### src/rtl/div_32bit_seq_pkg.sv
// Shared types and constants for the sequential MiniMIPS divider.
package div_pkg;

  // Number of quotient bits produced, one per ITER cycle.
  localparam int ITER_COUNT = 32;

  // Quotient returned when the divisor is zero.
  localparam logic [31:0] DIV0_QUOTIENT = 32'hFFFF_FFFF;

  typedef enum logic [2:0] {
    IDLE,
    PREP,
    ITER,
    FIX,
    DONE
  } div_state_t;

endpackage

### src/rtl/div_32bit_seq_if.sv
// Request/response bundle between the control unit and the divider.
interface div_32bit_seq_if #(
  parameter int WIDTH = 32
) ();

  logic             start;
  logic             is_signed;
  logic [WIDTH-1:0] dividend;
  logic [WIDTH-1:0] divisor;
  logic             busy;
  logic             done;
  logic [WIDTH-1:0] quotient;
  logic [WIDTH-1:0] remainder;
  logic             div_by_zero;

  // Control unit side: issues requests, consumes results.
  modport master (
    output start, is_signed, dividend, divisor,
    input  busy, done, quotient, remainder, div_by_zero
  );

  // Divider side.
  modport slave (
    input  start, is_signed, dividend, divisor,
    output busy, done, quotient, remainder, div_by_zero
  );

endinterface

### src/rtl/div_32bit_seq_step.sv
// One restoring-division iteration: shift in the next dividend bit,
// trial-subtract the divisor and keep the difference only if it is
// non-negative (same subtract-and-sign-test as the ALU's SLT path).
module div_step #(
  parameter int WIDTH = 32
) (
  input  logic [WIDTH-1:0] rem,
  input  logic [WIDTH-1:0] q,
  input  logic [WIDTH-1:0] divisor,
  output logic [WIDTH-1:0] rem_next,
  output logic [WIDTH-1:0] q_next
);

  logic [WIDTH:0]        shifted;
  logic signed [WIDTH:0] trial;

  // The partial remainder stays below 2*divisor, so the difference
  // always fits in WIDTH+1 signed bits and its MSB is a valid sign.
  assign shifted = {rem, q[WIDTH-1]};
  assign trial   = $signed(shifted - {1'b0, divisor});

  // Keep the difference when non-negative, otherwise restore.
  always_comb begin
    if (!trial[WIDTH]) begin
      rem_next = trial[WIDTH-1:0];
      q_next   = {q[WIDTH-2:0], 1'b1};
    end else begin
      rem_next = shifted[WIDTH-1:0];
      q_next   = {q[WIDTH-2:0], 1'b0};
    end
  end

endmodule

### src/rtl/div_32bit_seq.sv
// Multi-cycle restoring divider (DIV/DIVU). Operands are latched on
// accept, converted to magnitudes, iterated one bit per cycle and the
// signs are re-applied in FIX, where all outputs register.
module div_32bit_seq
  import div_pkg::*;
#(
  parameter int WIDTH = ITER_COUNT
) (
  input logic               clock,
  input logic               reset_n,
  div_32bit_seq_if.slave    bus
);

  localparam int CNT_W = $clog2(WIDTH);

  div_state_t       state_q, state_d;
  logic [CNT_W-1:0] cnt_q, cnt_d;
  logic [WIDTH-1:0] dividend_q, dividend_d;
  logic [WIDTH-1:0] divisor_q, divisor_d;
  logic             signed_q, signed_d;
  logic [WIDTH-1:0] rem_q, rem_d;
  logic [WIDTH-1:0] q_q, q_d;
  logic             q_neg_q, q_neg_d;
  logic             r_neg_q, r_neg_d;
  logic [WIDTH-1:0] quotient_q, quotient_d;
  logic [WIDTH-1:0] remainder_q, remainder_d;
  logic             dbz_q, dbz_d;
  logic             busy_q, busy_d;
  logic             done_q, done_d;

  logic [WIDTH-1:0] step_rem;
  logic [WIDTH-1:0] step_q;

  // Two's complement negate when neg is set; most-negative wraps to itself.
  function automatic logic [WIDTH-1:0] negate_if(input logic [WIDTH-1:0] v,
                                                 input logic             neg);
    logic signed [WIDTH-1:0] sv;
    sv = $signed(v);
    return neg ? $unsigned(-sv) : v;
  endfunction

  // Magnitude of a two's complement value (most-negative stays as-is,
  // which is its correct unsigned magnitude).
  function automatic logic [WIDTH-1:0] magnitude(input logic [WIDTH-1:0] v);
    return negate_if(v, v[WIDTH-1]);
  endfunction

  div_step #(.WIDTH(WIDTH)) u_step (
    .rem      (rem_q),
    .q        (q_q),
    .divisor  (divisor_q),
    .rem_next (step_rem),
    .q_next   (step_q)
  );

  // Next-state, datapath and output register logic.
  always_comb begin
    state_d     = state_q;
    cnt_d       = cnt_q;
    dividend_d  = dividend_q;
    divisor_d   = divisor_q;
    signed_d    = signed_q;
    rem_d       = rem_q;
    q_d         = q_q;
    q_neg_d     = q_neg_q;
    r_neg_d     = r_neg_q;
    quotient_d  = quotient_q;
    remainder_d = remainder_q;
    dbz_d       = dbz_q;
    busy_d      = busy_q;
    done_d      = done_q;

    case (state_q)
      IDLE, DONE: begin
        done_d = 1'b0;
        if (bus.start) begin
          state_d    = PREP;
          busy_d     = 1'b1;
          dividend_d = bus.dividend;
          divisor_d  = bus.divisor;
          signed_d   = bus.is_signed;
        end else begin
          state_d = IDLE;
        end
      end

      PREP: begin
        // dividend_q keeps the raw value for the divide-by-zero result;
        // the magnitude goes into the shifting quotient register.
        rem_d     = '0;
        q_d       = signed_q ? magnitude(dividend_q) : dividend_q;
        divisor_d = signed_q ? magnitude(divisor_q) : divisor_q;
        q_neg_d   = signed_q & (dividend_q[WIDTH-1] ^ divisor_q[WIDTH-1]);
        r_neg_d   = signed_q & dividend_q[WIDTH-1];
        cnt_d     = '0;
        state_d   = ITER;
      end

      ITER: begin
        rem_d = step_rem;
        q_d   = step_q;
        cnt_d = cnt_q + 1'b1;
        if (cnt_q == CNT_W'(WIDTH - 1)) begin
          state_d = FIX;
        end
      end

      FIX: begin
        // A zero magnitude divisor means the original divisor was zero.
        if (divisor_q == '0) begin
          quotient_d  = WIDTH'(DIV0_QUOTIENT);
          remainder_d = dividend_q;
          dbz_d       = 1'b1;
        end else begin
          quotient_d  = negate_if(q_q, q_neg_q);
          remainder_d = negate_if(rem_q, r_neg_q);
          dbz_d       = 1'b0;
        end
        busy_d  = 1'b0;
        done_d  = 1'b1;
        state_d = DONE;
      end

      default: begin
        state_d = IDLE;
      end
    endcase
  end

  // State and result registers; reset aborts any operation in flight.
  always_ff @(posedge clock or negedge reset_n) begin
    if (!reset_n) begin
      state_q     <= IDLE;
      cnt_q       <= '0;
      dividend_q  <= '0;
      divisor_q   <= '0;
      signed_q    <= 1'b0;
      rem_q       <= '0;
      q_q         <= '0;
      q_neg_q     <= 1'b0;
      r_neg_q     <= 1'b0;
      quotient_q  <= '0;
      remainder_q <= '0;
      dbz_q       <= 1'b0;
      busy_q      <= 1'b0;
      done_q      <= 1'b0;
    end else begin
      state_q     <= state_d;
      cnt_q       <= cnt_d;
      dividend_q  <= dividend_d;
      divisor_q   <= divisor_d;
      signed_q    <= signed_d;
      rem_q       <= rem_d;
      q_q         <= q_d;
      q_neg_q     <= q_neg_d;
      r_neg_q     <= r_neg_d;
      quotient_q  <= quotient_d;
      remainder_q <= remainder_d;
      dbz_q       <= dbz_d;
      busy_q      <= busy_d;
      done_q      <= done_d;
    end
  end

  assign bus.busy        = busy_q;
  assign bus.done        = done_q;
  assign bus.quotient    = quotient_q;
  assign bus.remainder   = remainder_q;
  assign bus.div_by_zero = dbz_q;

endmodule

### src/flat_wrapper.sv
// flat-port wrapper written by rule: the top's interface ports become plain ports
module div_32bit_seq_flat import div_pkg::*;
#(
  parameter int WIDTH = ITER_COUNT
)
  (clock, reset_n, bus_start, bus_is_signed, bus_dividend, bus_divisor, bus_busy, bus_done, bus_quotient, bus_remainder, bus_div_by_zero);
  div_32bit_seq_if #(.WIDTH(WIDTH)) bus_i ();
  input logic clock;
  input logic reset_n;
  input wire logic [$bits(bus_i.start)-1:0] bus_start;
  input wire logic [$bits(bus_i.is_signed)-1:0] bus_is_signed;
  input wire logic [$bits(bus_i.dividend)-1:0] bus_dividend;
  input wire logic [$bits(bus_i.divisor)-1:0] bus_divisor;
  output wire logic [$bits(bus_i.busy)-1:0] bus_busy;
  output wire logic [$bits(bus_i.done)-1:0] bus_done;
  output wire logic [$bits(bus_i.quotient)-1:0] bus_quotient;
  output wire logic [$bits(bus_i.remainder)-1:0] bus_remainder;
  output wire logic [$bits(bus_i.div_by_zero)-1:0] bus_div_by_zero;
  assign bus_i.start = bus_start;
  assign bus_i.is_signed = bus_is_signed;
  assign bus_i.dividend = bus_dividend;
  assign bus_i.divisor = bus_divisor;
  assign bus_busy = bus_i.busy;
  assign bus_done = bus_i.done;
  assign bus_quotient = bus_i.quotient;
  assign bus_remainder = bus_i.remainder;
  assign bus_div_by_zero = bus_i.div_by_zero;
  div_32bit_seq #(.WIDTH(WIDTH)) u_core (.clock(clock), .reset_n(reset_n), .bus(bus_i));
endmodule
### config.mk
export PLATFORM = asap7
export DESIGN_NAME = div_32bit_seq_flat
export DESIGN_NICKNAME = d
export VERILOG_FILES = /design/src/rtl/div_32bit_seq_pkg.sv /design/src/rtl/div_32bit_seq_if.sv /design/src/rtl/div_32bit_seq_step.sv /design/src/rtl/div_32bit_seq.sv /design/src/flat_wrapper.sv
export SDC_FILE = /design/constraint.sdc
export NUM_CORES = 1
export LEC_CHECK = 0
export ABC_AREA = 0
export BUFFER_PORTS_ARGS = -buffer_cell BUFx2_ASAP7_75t_R
export CAP_MARGIN = 25
export CORE_MARGIN = 2
export CORE_UTILIZATION = 62
export CORNER = BC
export DETAILED_ROUTE_END_ITERATION = 8
export MAX_ROUTING_LAYER = M5
export PLACE_DENSITY = 0.87
export SLEW_MARGIN = 25
export SYNTH_ARGS = -nofsm -noshare
export SYNTH_HDL_FRONTEND = slang
export SYNTH_HIERARCHICAL = 1
export SYNTH_MINIMUM_KEEP_SIZE = 0
export SYNTH_SLANG_ARGS = --single-unit
### constraint.sdc
# times in ps, capacitances in fF
create_clock -name clock -period 380 [get_ports clock]
set_clock_uncertainty 5 [all_clocks]
set_input_delay 57 -clock clock [delete_from_list [all_inputs] [get_ports clock]]
set_output_delay 57 -clock clock [all_outputs]
set_load 1 [all_outputs]
==> run summary, run 1 <==
The number of hold buffers added after CTS was 54. The number of clock sinks was 206; the post-synthesis async set-or-reset flop share was 100%. The tools report the post-CTS setup repair buffer count as 0. After clock tree synthesis, the repair step resized 0 gates. The number of global-route vias before repair was 16.3k; the number of routed nets with antenna violations was 0. For this run, the slowest stage of the critical path takes 45 ps. For the count of H-tree levels built during CTS, the log shows 1. For this run, the post-layout net count is 2185. During synthesis, Yosys emitted a total of 34 warnings.

The power per cell area was 28400 mW/mm^2. The logs give 135 for the boundary pin count and 65 for the maximum number of pins on one net before global-route repair. TritonCTS created 25 clock buffers. Antenna diode count: 0.

Cells fill 70.9% of the core in the end. Among all stages on the critical path, the largest delay is contributed by DFFASRHQNx1_ASAP7_75t_R. In the final layout, the share of cells above drive strength 1 is 32.8%.

The highest attainable clock frequency was 2780 MHz. Dividing the detail-routed wire length by the instance count gives 2.55 um. The clock period minus final worst setup slack was 360 ps.

The final weighted congestion in routability-driven placement was 0.745; the headroom to the max-slew limit was 38.9%. The sequential cell area was 78.1 um^2. Counting along the longest clock path gives a buffer depth of 3. After synthesis the netlist holds a flip-flop and latch count of 206. The distinct cell type count after synthesis was 50; the via-per-instance ratio was 8.21.

Traced cell by cell, the critical path runs through INVx1, INVx1, AND2x2, FAx1, MAJx2, OA211x2, OR3x1, AO21x2, AND4x2, OA21x2, AO211x2, XNOR2x2, AO22x1. The path class of the lowest-slack min-delay path is input pin to asynchronous set/reset pin. Once layout is done, the placed cells without fillers occupy 262 um^2. TritonCTS built the clock tree. At the later pin of the worst-skew pair, clock insertion delay measures 76 ps.

Once routing completed, OpenROAD measured the worst setup slack at 19.9 ps. Summed over all nets, the half-perimeter wirelength after detailed placement is 4360 um. The area taken by multi-input logic gates came out at 134 um^2. In this run the standard cell core region covers 370 um^2.

The die is 23.4 um tall. The total cell area at the placement stage was 250 um^2. The worst setup path is launched from a flop. Power consumption: 7.43 mW. The most used flip-flop cell after synthesis is DFFASRHQNx1_ASAP7_75t_R.

The setup path with the least slack is of type flop to flop. From left edge to right edge, the die measures 23.4 um. The worst-case IR drop observed on VDD is 8.13 mV. The floorplan die area came out at 546 um^2. For this run, the total global-route usage over all layers was measured as 15.7%. For this run, the detailed router's first-pass iteration total came to 4. Synthesis produced a netlist whose cell count is 1761. The routed via count came out at 18.7k. The setup check on the worst reg-to-reg path leaves a slack of 20 ps. The mean instance size in the synthesized netlist works out to 0.132 um^2.

The tools report the cell at the root of the clock tree as BUFx4_ASAP7_75t_R. The final number of hold-violating endpoints was 0; the actual transition at the worst max-transition pin was 196 ps. After routing, the total negative slack on setup checks comes to 0 ps.

After clock tree synthesis, the clock-pin slew on the worst setup and hold paths is 12 ps. For the post-synth design cell area, the log shows 233 um^2. The initial utilization of the core area, before any placement, comes to 63.0%. In this run the static leakage power is 142 nW.

Setup repair after global routing left no endpoint under its margin. The total wire length came out at 5790 um. The tools report the number of DRC violations after detailed routing as 0. The tools report the sequential-to-total area share from yosys stat as 33.6%. The number of maximum-capacitance constraint violations was 0. Global routing finished with a remaining overflow of 0. The worst slack after detailed placement was 28.0 ps. The most numerous cell type found on the critical path is INVx1_ASAP7_75t_R. The fraction of the cycle the final worst path needs was 94.8%; the number of max-slew violations in the final report was 0. The wire length of the first global-routing pass was 8740 um; the worst path buffer plus inverter count was 2. Setup violations remaining at the end of the flow were counted as 0. The layout has 1690 filler cells. The flow ran to the end, and the final reports show no timing, DRC or antenna violations. The worst path required time is 435 ps. The violation count after the first detailed-routing iteration is 680, and the worst endpoint data arrival time is 415 ps. Category of the worst setup path capture point: a flop. Along the worst path, the maximum fanout reaches 24. Compared with the post-synthesis result, the final layout area differs by 12.6%.

The floorplan has 71 rows. The kind of cell with the highest combined delay on the critical path is compound AO/OA/AOI/OAI gates. During placement, the flow inserted port buffers numbering 134.
==> per-layer routing <==
metal  global-route usage [%]  wire, um
M2                       26.5      1840
M3                       26.6      3010
M4                       2.73       752
M5                       2.27       182
M6                          -         0
M7                          -         0
==> flip-flops by register name (all words and copies together) (netlist names), 3 cells and up <==
signal	count
u_core/state_q	3
u_core/divisor_q	32
u_core/dividend_q	32
u_core/bus.remainder	32
u_core/bus.quotient	32
u_core/q_q	32
u_core/rem_q	32
u_core/cnt_q	5
==> per-stage QoR <==
stage / std cells / hold slack, ps
2_1_floorplan: 1966 / 32.2
3_3_place_gp: 2152 / 33.2
3_5_place_dp: 2152 / 33.6
4_1_cts: 2248 / 0.00485
5_1_grt: 2273 / 0.0292
6_report: 2273 / 3.31
==> worst paths after layout <==
path,from,depth (start not counted),to
max in group asynchronous,reset_n,3,u_core/divisor_q[29]$_DFFE_PN0P_
hold reg to reg,u_core/bus.quotient[15]$_DFFE_PN0P_,1,u_core/bus.quotient[15]$_DFFE_PN0P_
setup / recovery,u_core/q_q[31]$_DFFE_PN0P_,13,u_core/rem_q[30]$_DFFE_PN0P_
min in group clock,bus_dividend[14],3,u_core/dividend_q[14]$_DFFE_PN0P_
setup reg to reg,u_core/q_q[31]$_DFFE_PN0P_,13,u_core/rem_q[30]$_DFFE_PN0P_
hold / removal,reset_n,2,u_core/bus.quotient[9]$_DFFE_PN0P_
==> layout by cell type, fill, tap and decap left out, types with 28 or more instances in the layout <==
master                   count
BUFx2_ASAP7_75t_R          218
AND4x1_ASAP7_75t_R          66
AO32x1_ASAP7_75t_R          36
DFFASRHQNx1_ASAP7_75t_R    206
OR3x1_ASAP7_75t_R           42
BUFx3_ASAP7_75t_R           34
AND3x1_ASAP7_75t_R         105
OA21x2_ASAP7_75t_R          56
NAND2x1_ASAP7_75t_R         54
BUFx8_ASAP7_75t_R           28
INVx1_ASAP7_75t_R          242
AO21x1_ASAP7_75t_R         196
XNOR2x2_ASAP7_75t_R        134
AOI22x1_ASAP7_75t_R         37
AO22x1_ASAP7_75t_R          52
NOR2x1_ASAP7_75t_R          56
TIEHIx1_ASAP7_75t_R        206
OA211x2_ASAP7_75t_R         30
AND2x2_ASAP7_75t_R          82
==> power breakdown <==
group,internal [mW],leakage (nW),switching (mW),total [mW]
clock network,0.411,5.40,0.304,0.715
registers,1.35,24.1,0.509,1.86
logic,2.59,113,2.27,4.86
total,4.34,142,3.09,7.43
==> logic make-up after synthesis <==
| logic type | count (synthesis) | share of synthesized area (%) |
|---|---|---|
| DFF | 206 | 33.6 |
| AOI/OAI and AO/OA | 521 | 25.8 |
| xor gates and xnor gates | 165 | 11.5 |
| other | 1 | 0.0188 |
| adders and majority gates | 22 | 1.27 |
| and+or+nand+nor | 471 | 19.0 |
| buffers and inverters | 375 | 8.90 |
==> synth_stat cells, types with 3 or more instances <==
cell type,count,area (um^2)
OA21x2_ASAP7_75t_R,56,5.72
AOI211x1_ASAP7_75t_R,3,0.525
NOR2x1_ASAP7_75t_R,56,4.90
OA211x2_ASAP7_75t_R,30,3.50
XOR2x2_ASAP7_75t_R,15,2.41
MAJx2_ASAP7_75t_R,21,2.76
OAI22x1_ASAP7_75t_R,5,0.729
AO221x1_ASAP7_75t_R,22,3.21
OR3x1_ASAP7_75t_R,43,3.76
AND4x2_ASAP7_75t_R,3,0.350
AND3x1_ASAP7_75t_R,106,9.27
AO211x2_ASAP7_75t_R,3,0.700
OR4x1_ASAP7_75t_R,5,0.510
OA31x2_ASAP7_75t_R,4,0.875
AO21x1_ASAP7_75t_R,196,17.1
BUFx6f_ASAP7_75t_R,3,0.437
INVx1_ASAP7_75t_R,242,10.6
OR5x1_ASAP7_75t_R,3,0.350
AOI22x1_ASAP7_75t_R,37,5.39
AND4x1_ASAP7_75t_R,66,6.74
AND2x2_ASAP7_75t_R,82,7.17
BUFx3_ASAP7_75t_R,13,1.14
AO31x2_ASAP7_75t_R,6,1.40
XNOR2x1_ASAP7_75t_R,16,2.80
AOI221x1_ASAP7_75t_R,6,1.22
DFFASRHQNx1_ASAP7_75t_R,206,78.1
AOI21x1_ASAP7_75t_R,24,2.80
XNOR2x2_ASAP7_75t_R,134,21.5
NAND3x1_ASAP7_75t_R,6,0.962
NAND2x1_ASAP7_75t_R,54,4.72
OA222x2_ASAP7_75t_R,5,0.875
AO22x1_ASAP7_75t_R,52,6.82
OAI21x1_ASAP7_75t_R,18,2.10
OR2x2_ASAP7_75t_R,16,1.40
BUFx2_ASAP7_75t_R,114,8.31
AND5x1_ASAP7_75t_R,24,2.80
AO32x1_ASAP7_75t_R,36,4.20
OA22x2_ASAP7_75t_R,11,1.60
AO222x2_ASAP7_75t_R,5,0.875
==> final cells by class <==
cell class	count	share of cell area, %
Sequential cell	206	29.8
Clock inverter	3	0.178
Timing Repair Buffer	254	7.46
Tie cell	206	3.44
Clock buffer	39	2.33
Tap cell	142	1.58
Multi-Input combinational cell	1179	51.1
Inverter	244	4.09
Power figures use the tool's default switching activity.
==> run 2: changes to the inputs <==
CORE_UTILIZATION = 63   (was 62)
CTS_BUF_LIST = BUFx4_ASAP7_75t_R BUFx8_ASAP7_75t_R   (was unset)
PLACE_DENSITY = 0.88   (was 0.87)
==> run summary, run 2 (synthesized netlist as in run 1, its figures left out) <==
The flow ran to the end, and the final reports show no timing, DRC or antenna violations. Path class of the lowest-slack min-delay path: input pin to asynchronous set/reset pin. For the worst path required time, the log shows 435 ps. The run gives 0.766 as the final weighted congestion in routability-driven placement. Based on the critical path, the design can be clocked at up to 2720 MHz. The number of maximum-capacitance constraint violations was 0. Power spread over the standard cell area amounts to 28200 mW/mm^2. Detailed placement finished with a half-perimeter wire length of 4430 um. The boundary pin count was 135. The tools report the area taken by multi-input logic gates as 134 um^2. Setup repair after global routing left no endpoint under its margin. The sequential cell area was 78.1 um^2. In this run the register-to-register setup slack is 12 ps.

Global routing used 16.3% of the available tracks. The clock period minus final worst setup slack came out at 368 ps. TritonCTS built the clock tree.

Dividing the detail-routed wire length by the instance count gives 2.55 um. The repair_antennas step left the layout with diodes totalling 0. Entering global routing, the biggest net connects 66 pins. The via-per-instance ratio is 8.21, and the clock transition at the registers of the reported paths is 13 ps. The count of H-tree levels built during CTS was 1. The logs give 18.8k for the routed via count and 0 for the number of DRC violations after detailed routing. The logs give 142 nW for the static leakage and 81 for the count of hold-fix buffers inserted at cts. The count of input and output buffers works out to 134. The library cell used most frequently in the layout, excluding fill and tap cells, is INVx1_ASAP7_75t_R.

For this design, the sink count on the clock tree is 206. Number of global-route vias before repair: 16.5k. The first global-routing pass estimated 8890 um of wire. Category of the worst setup path capture point: a flop. VDD sags by at most 7.14 mV. In the layout the commonest cells are 242 x INVx1_ASAP7_75t_R, 223 x BUFx2_ASAP7_75t_R, 206 x DFFASRHQNx1_ASAP7_75t_R, 206 x TIEHIx1_ASAP7_75t_R, 196 x AO21x1_ASAP7_75t_R. In this run, post-CTS repair resized a total of 0 instances. The setup path with the least slack is of type flop to flop. The tightest hold path in the finished design has a slack of 4.72 ps. The post-route netlist has 33.2% of its cells at a drive strength greater than 1.

Layout overhead on the synthesized area: 12.7%. The horizontal die dimension works out to 23.2 um. Once the floorplan was initialized, standard cells occupied 64.4% of the core. For the worst setup path, the data arrival time is 423 ps.

For the final setup violation count, the log shows 0. The first detailed-routing pass took 4 iterations. The headroom to the max-slew limit was 49.5%; the count of nets after finishing was 2200. Counting the buffers created by CTS gives 25.

In this run the core area contains 70 standard-cell rows. The largest buffer count on any clock path was 3; the floorplan core area was 361 um^2. After layout, the worst path uses 96.9% of the clock period.

The layout has 1702 filler cells. After routing, the total negative slack on setup checks comes to 0 ps. Summed over all layers, the routed wires come to 5820 um. The critical path startpoint category is a flop.

The floorplan step set the die height to 23.2 um. Along the worst path, the maximum fanout reaches 11. The run gives 0 as the final number of hold-violating endpoints. For the post-CTS setup repair buffer count, the log shows 0.

The count of nets left with antenna violations once routing finished came out at 0. The cell at the root of the clock tree is BUFx4_ASAP7_75t_R. Global routing finished with a remaining overflow of 0. Later-pin clock latency in the skew report: 79 ps.

The floorplan step defined a die boundary enclosing 539 um^2. The utilization after layout came out at 72.6%. The number of max-slew violations in the final report was 0; the actual transition at the worst max-transition pin was 162 ps. The first routing iteration left 602 violations.
-- run 2: power by group --
part	switching [mW]	internal, mW	total, mW
combinational	2.26	2.59	4.85
sequential	0.517	1.35	1.86
clock	0.305	0.371	0.677
total	3.09	4.31	7.39
-- run 2: critical path: stages (launching register included) --
cell                     delay [ps]
DFFASRHQNx1_ASAP7_75t_R          44
INVx1_ASAP7_75t_R                10
INVx1_ASAP7_75t_R                11
AND2x2_ASAP7_75t_R               17
FAx1_ASAP7_75t_R                 19
MAJx2_ASAP7_75t_R                26
OA211x2_ASAP7_75t_R              22
OR3x1_ASAP7_75t_R                26
AO21x2_ASAP7_75t_R               26
AND4x2_ASAP7_75t_R               21
OR3x1_ASAP7_75t_R                40
OA211x2_ASAP7_75t_R              41
XOR2x2_ASAP7_75t_R               24
AO22x1_ASAP7_75t_R               17
-- run 2: final timing paths --
path	start	to	cells past startpoint
setup / recovery	u_core/q_q[31]$_DFFE_PN0P_	u_core/rem_q[9]$_DFFE_PN0P_	13
hold / removal	reset_n	u_core/bus.quotient[21]$_DFFE_PN0P_	2
setup reg to reg	u_core/q_q[31]$_DFFE_PN0P_	u_core/rem_q[9]$_DFFE_PN0P_	13
hold reg to reg	u_core/bus.quotient[27]$_DFFE_PN0P_	u_core/bus.quotient[27]$_DFFE_PN0P_	1
max in group asynchronous	reset_n	u_core/divisor_q[16]$_DFFE_PN0P_	3
min in group clock	bus_divisor[5]	u_core/divisor_q[5]$_DFFE_PN0P_	3
-- run 2: through the flow --
step	setup slack, ps	std cells	power [mW]	instance area, um^2
after detailed placement	18.7	2154	6.63	250
after global placement	23.9	2154	6.56	250
after global routing	5.70	2284	7.60	262
after floorplan	28.1	1966	6.05	242
final	11.8	2284	7.39	262
after CTS	15.6	2275	7.32	262
-- run 2: layout make-up --
class                   instances  share of cell area [%]
multi-input cells            1179                    51.1
repair buffers                269                    7.85
tie cells                     206                    3.44
flip-flops and latches        206                    29.8
well taps                     140                    1.56
clock buffers                  35                    2.09
inverters                     244                    4.08
clock inverters                 5                   0.139
-- run 2: routing by layer --
layer	GRT usage (%)	wire length (um)	part of all wire, %
M2	28.2	1800	31
M3	26.6	2940	51
M4	3.54	890	15
M5	2.53	185	3.2
M6	-	0	0
M7	-	0	0
==> run 3: changes to the inputs <==
clock period = 350 ps   (was 380 ps; I/O delays follow)
==> run summary, run 3 (synthesized netlist as in run 1, its figures left out) <==
The number of iterations in the first detailed-routing pass is 4, and the number of global-route vias before repair is 16.9k. In this run the tool buffered the top-level ports with 134 buffer cells. In the final layout, the multi-input gates occupy 134 um^2. Registers take 78.1 um^2. The busiest metal layer after global routing was M2. The routed design could run at a clock period as short as 344 ps. The floorplan has 70 rows. The signal on the critical path passes through INVx1, INVx1, AND2x2, FAx1, MAJx2, OA211x2, OR3x1, AO21x2, AND4x2, NOR3x1, BUFx6f, OR5x1, XNOR2x1, AO22x1.

The clock transition at the registers of the reported paths is 12 ps. The later-pin clock latency in the skew report is 75 ps, and the violation count after the first detailed-routing iteration is 545. The flow ran to the end, and the final reports show no timing, DRC or antenna violations. During I/O placement, the number of pins put on the boundary was 135. The count of nets after finishing was 2237; the switching share of power was 41.4%. Cell with the biggest individual delay on the critical path: DFFASRHQNx1_ASAP7_75t_R.

Sequential cells account for 24.1% of the total power. 0 antenna diodes ended up in the layout. The tools report the initial core utilization as 64.4%.

In the global route stage, M2 resource usage came out at 28.4%. By startpoint and endpoint, the worst setup path is classified as flop to flop. The logs give 0 for the number of max-slew violations in the final report and 1 for the count of H-tree levels built during CTS. IR analysis of the VDD net gives a maximum drop of 7.89 mV. The M3 track demand over resource was 27.5%; the final number of hold-violating endpoints was 0. Summed over all layers, the global routing overflow is 0. The internal power of the cells was 4.80 mW.

The analysis attributes to cell leakage a power of 147 nW. The floorplan core area is 361 um^2, and the delay of the slowest cell on the worst path is 43 ps. Dividing the detail-routed wire length by the instance count gives 2.54 um. Part of the total power dissipated in combinational logic: 66.5%. In this run the power spent charging and discharging nets is 3.39 mW.

In the final timing run, aggregate negative setup slack is 0 ps. The clock network burns 9.4% of the power. The cell repeated most along the worst path was INVx1_ASAP7_75t_R.

The count of nets left with antenna violations once routing finished came out at 0. The tools report the final weighted congestion in routability-driven placement as 0.729. For this run, the top clock speed supported by timing is 2910 MHz. The overall routing resource usage is 16.6%. The number of DRC violations after detailed routing is 0. For the headroom to the max-slew limit, the log shows 45.4%. The global-route track usage on M4 came out at 3.12%. Setup violations remaining at the end of the flow were counted as 0.

In the routed layout, each cell is associated on average with a via count of 8.14. The fraction of final layout cells with drive strength greater than 1 is 34.5%. TritonCTS built the clock tree.

STA puts the critical path data required time at 404 ps. Detailed routing inserted a total of 18.9k vias. For the worst setup path, the data arrival time is 398 ps. Power spread over the standard cell area amounts to 30700 mW/mm^2. The design draws 8.19 mW. The layout overhead on the synthesized area is 14.5%. CTS placed an instance of BUFx4_ASAP7_75t_R at the clock tree root.

The path class of the lowest-slack min-delay path was input pin to asynchronous set/reset pin. The final critical path takes up 98.2% of the cycle. The horizontal die dimension is 23.2 um. Summed over all layers, the routed wires come to 5900 um. The first global-routing pass estimated 8940 um of wire. Leaving out fill and tap cells, the most frequent cell in the layout is INVx1_ASAP7_75t_R.

Counting along the longest clock path gives a buffer depth of 3. The actual transition at the worst max-transition pin is 175 ps, and the number of maximum-capacitance constraint violations is 0. The number of clock buffers added by TritonCTS is 25. The tools report the maximum number of pins on one net before global-route repair as 76. Category of the worst setup path capture point: a flop.

The floorplan step defined a die boundary enclosing 539 um^2. The layout has 1644 filler cells. The die is 23.2 um tall. The top cell types in the final layout, fill and taps aside, are 241 x INVx1_ASAP7_75t_R, 225 x BUFx2_ASAP7_75t_R, 206 x DFFASRHQNx1_ASAP7_75t_R, 206 x TIEHIx1_ASAP7_75t_R, 196 x AO21x1_ASAP7_75t_R. The setup slack of the worst register-to-register path was 6 ps; the total half-perimeter wirelength after legalization and detailed placement was 4520 um.

Setup repair after global routing left no endpoint under its margin. The worst setup path is launched from a flop. Of all nets on the critical path, the largest fanout is 24. Clock tree synthesis found a total of 206 sinks.
run 3: changes by cell type in the layout (fill, tap and decap cells not counted), moves of 2 or more:
cell / before / now
BUFx8_ASAP7_75t_R: 26 / 28
BUFx6f_ASAP7_75t_R: 5 / 11
BUFx4_ASAP7_75t_R: 10 / 12
INVx3_ASAP7_75t_R: 1 / 3
BUFx3_ASAP7_75t_R: 40 / 68
BUFx2_ASAP7_75t_R: 223 / 225
run 3: critical path: cells and delay by family, from the launching register on:
family / cells / cell delay, ps
DFF: 1 / 43
AOI/OAI and AO/OA: 3 / 55
xor gates and xnor gates: 1 / 10
and+or+nand+nor: 5 / 120
adders and majority gates: 2 / 46
buffers and inverters: 3 / 45
run 3: worst paths after layout:
| path | start | endpoint | cells past startpoint |
|---|---|---|---|
| max | u_core/q_q[31]$_DFFE_PN0P_ | u_core/rem_q[28]$_DFFE_PN0P_ | 14 |
| min | reset_n | u_core/bus.quotient[21]$_DFFE_PN0P_ | 2 |
| max reg2reg | u_core/q_q[31]$_DFFE_PN0P_ | u_core/rem_q[28]$_DFFE_PN0P_ | 14 |
| min reg2reg | u_core/bus.quotient[14]$_DFFE_PN0P_ | u_core/bus.quotient[14]$_DFFE_PN0P_ | 1 |
| max in group asynchronous | reset_n | u_core/divisor_q[6]$_DFFE_PN0P_ | 3 |
| min in group clock | bus_divisor[20] | u_core/divisor_q[20]$_DFFE_PN0P_ | 4 |
run 3: area by class of cell:
class | instances | area share [%]
repair buffers | 305 | 9.03
well taps | 140 | 1.53
flip-flops and latches | 206 | 29.3
multi-input cells | 1180 | 50.3
tie cells | 206 | 3.38
inverters | 244 | 4.02
clock buffers | 39 | 2.26
clock inverters | 5 | 0.137
run 3: routing by layer:
layer	share of wire, %	wire, um
M7	0	0
M6	0	0
M5	3.3	196
M4	15	888
M3	51	3000
M2	31	1820
run 3: power by group through the flow:
stage	combinational (mW)	sequential, mW	clock [mW]
5_1_grt	5.61	1.99	0.803
3_5_place_dp	5.34	1.97	0
4_1_cts	5.37	1.96	0.772
2_1_floorplan	4.70	1.88	0
3_3_place_gp	5.26	1.97	0
6_report	5.45	1.97	0.772
run 3: per-stage QoR:
stage | cells | hold slack [ps] | util (%) | setup slack (ps) | cell area (um^2)
detailed placement | 2185 | 33.4 | 70.0 | 3.39 | 253
finish | 2325 | 0.0251 | 73.7 | 6.42 | 266
CTS | 2322 | 5.03 | 73.6 | 3.16 | 266
global placement | 2185 | 33.2 | 70.0 | 8.33 | 253
floorplan | 1966 | 30.6 | - | 0.664 | 242
global route | 2325 | 1.66 | 73.7 | 0.0587 | 266
run 3: what timing repair did:
item	in CTS	in global routing
setup buffers	0	3
resized for setup	0	1
setup endpoints to repair	1	9
hold endpoints to repair	73	0
pin swaps	1	1
hold buffers	92	0
gates cloned	1	0
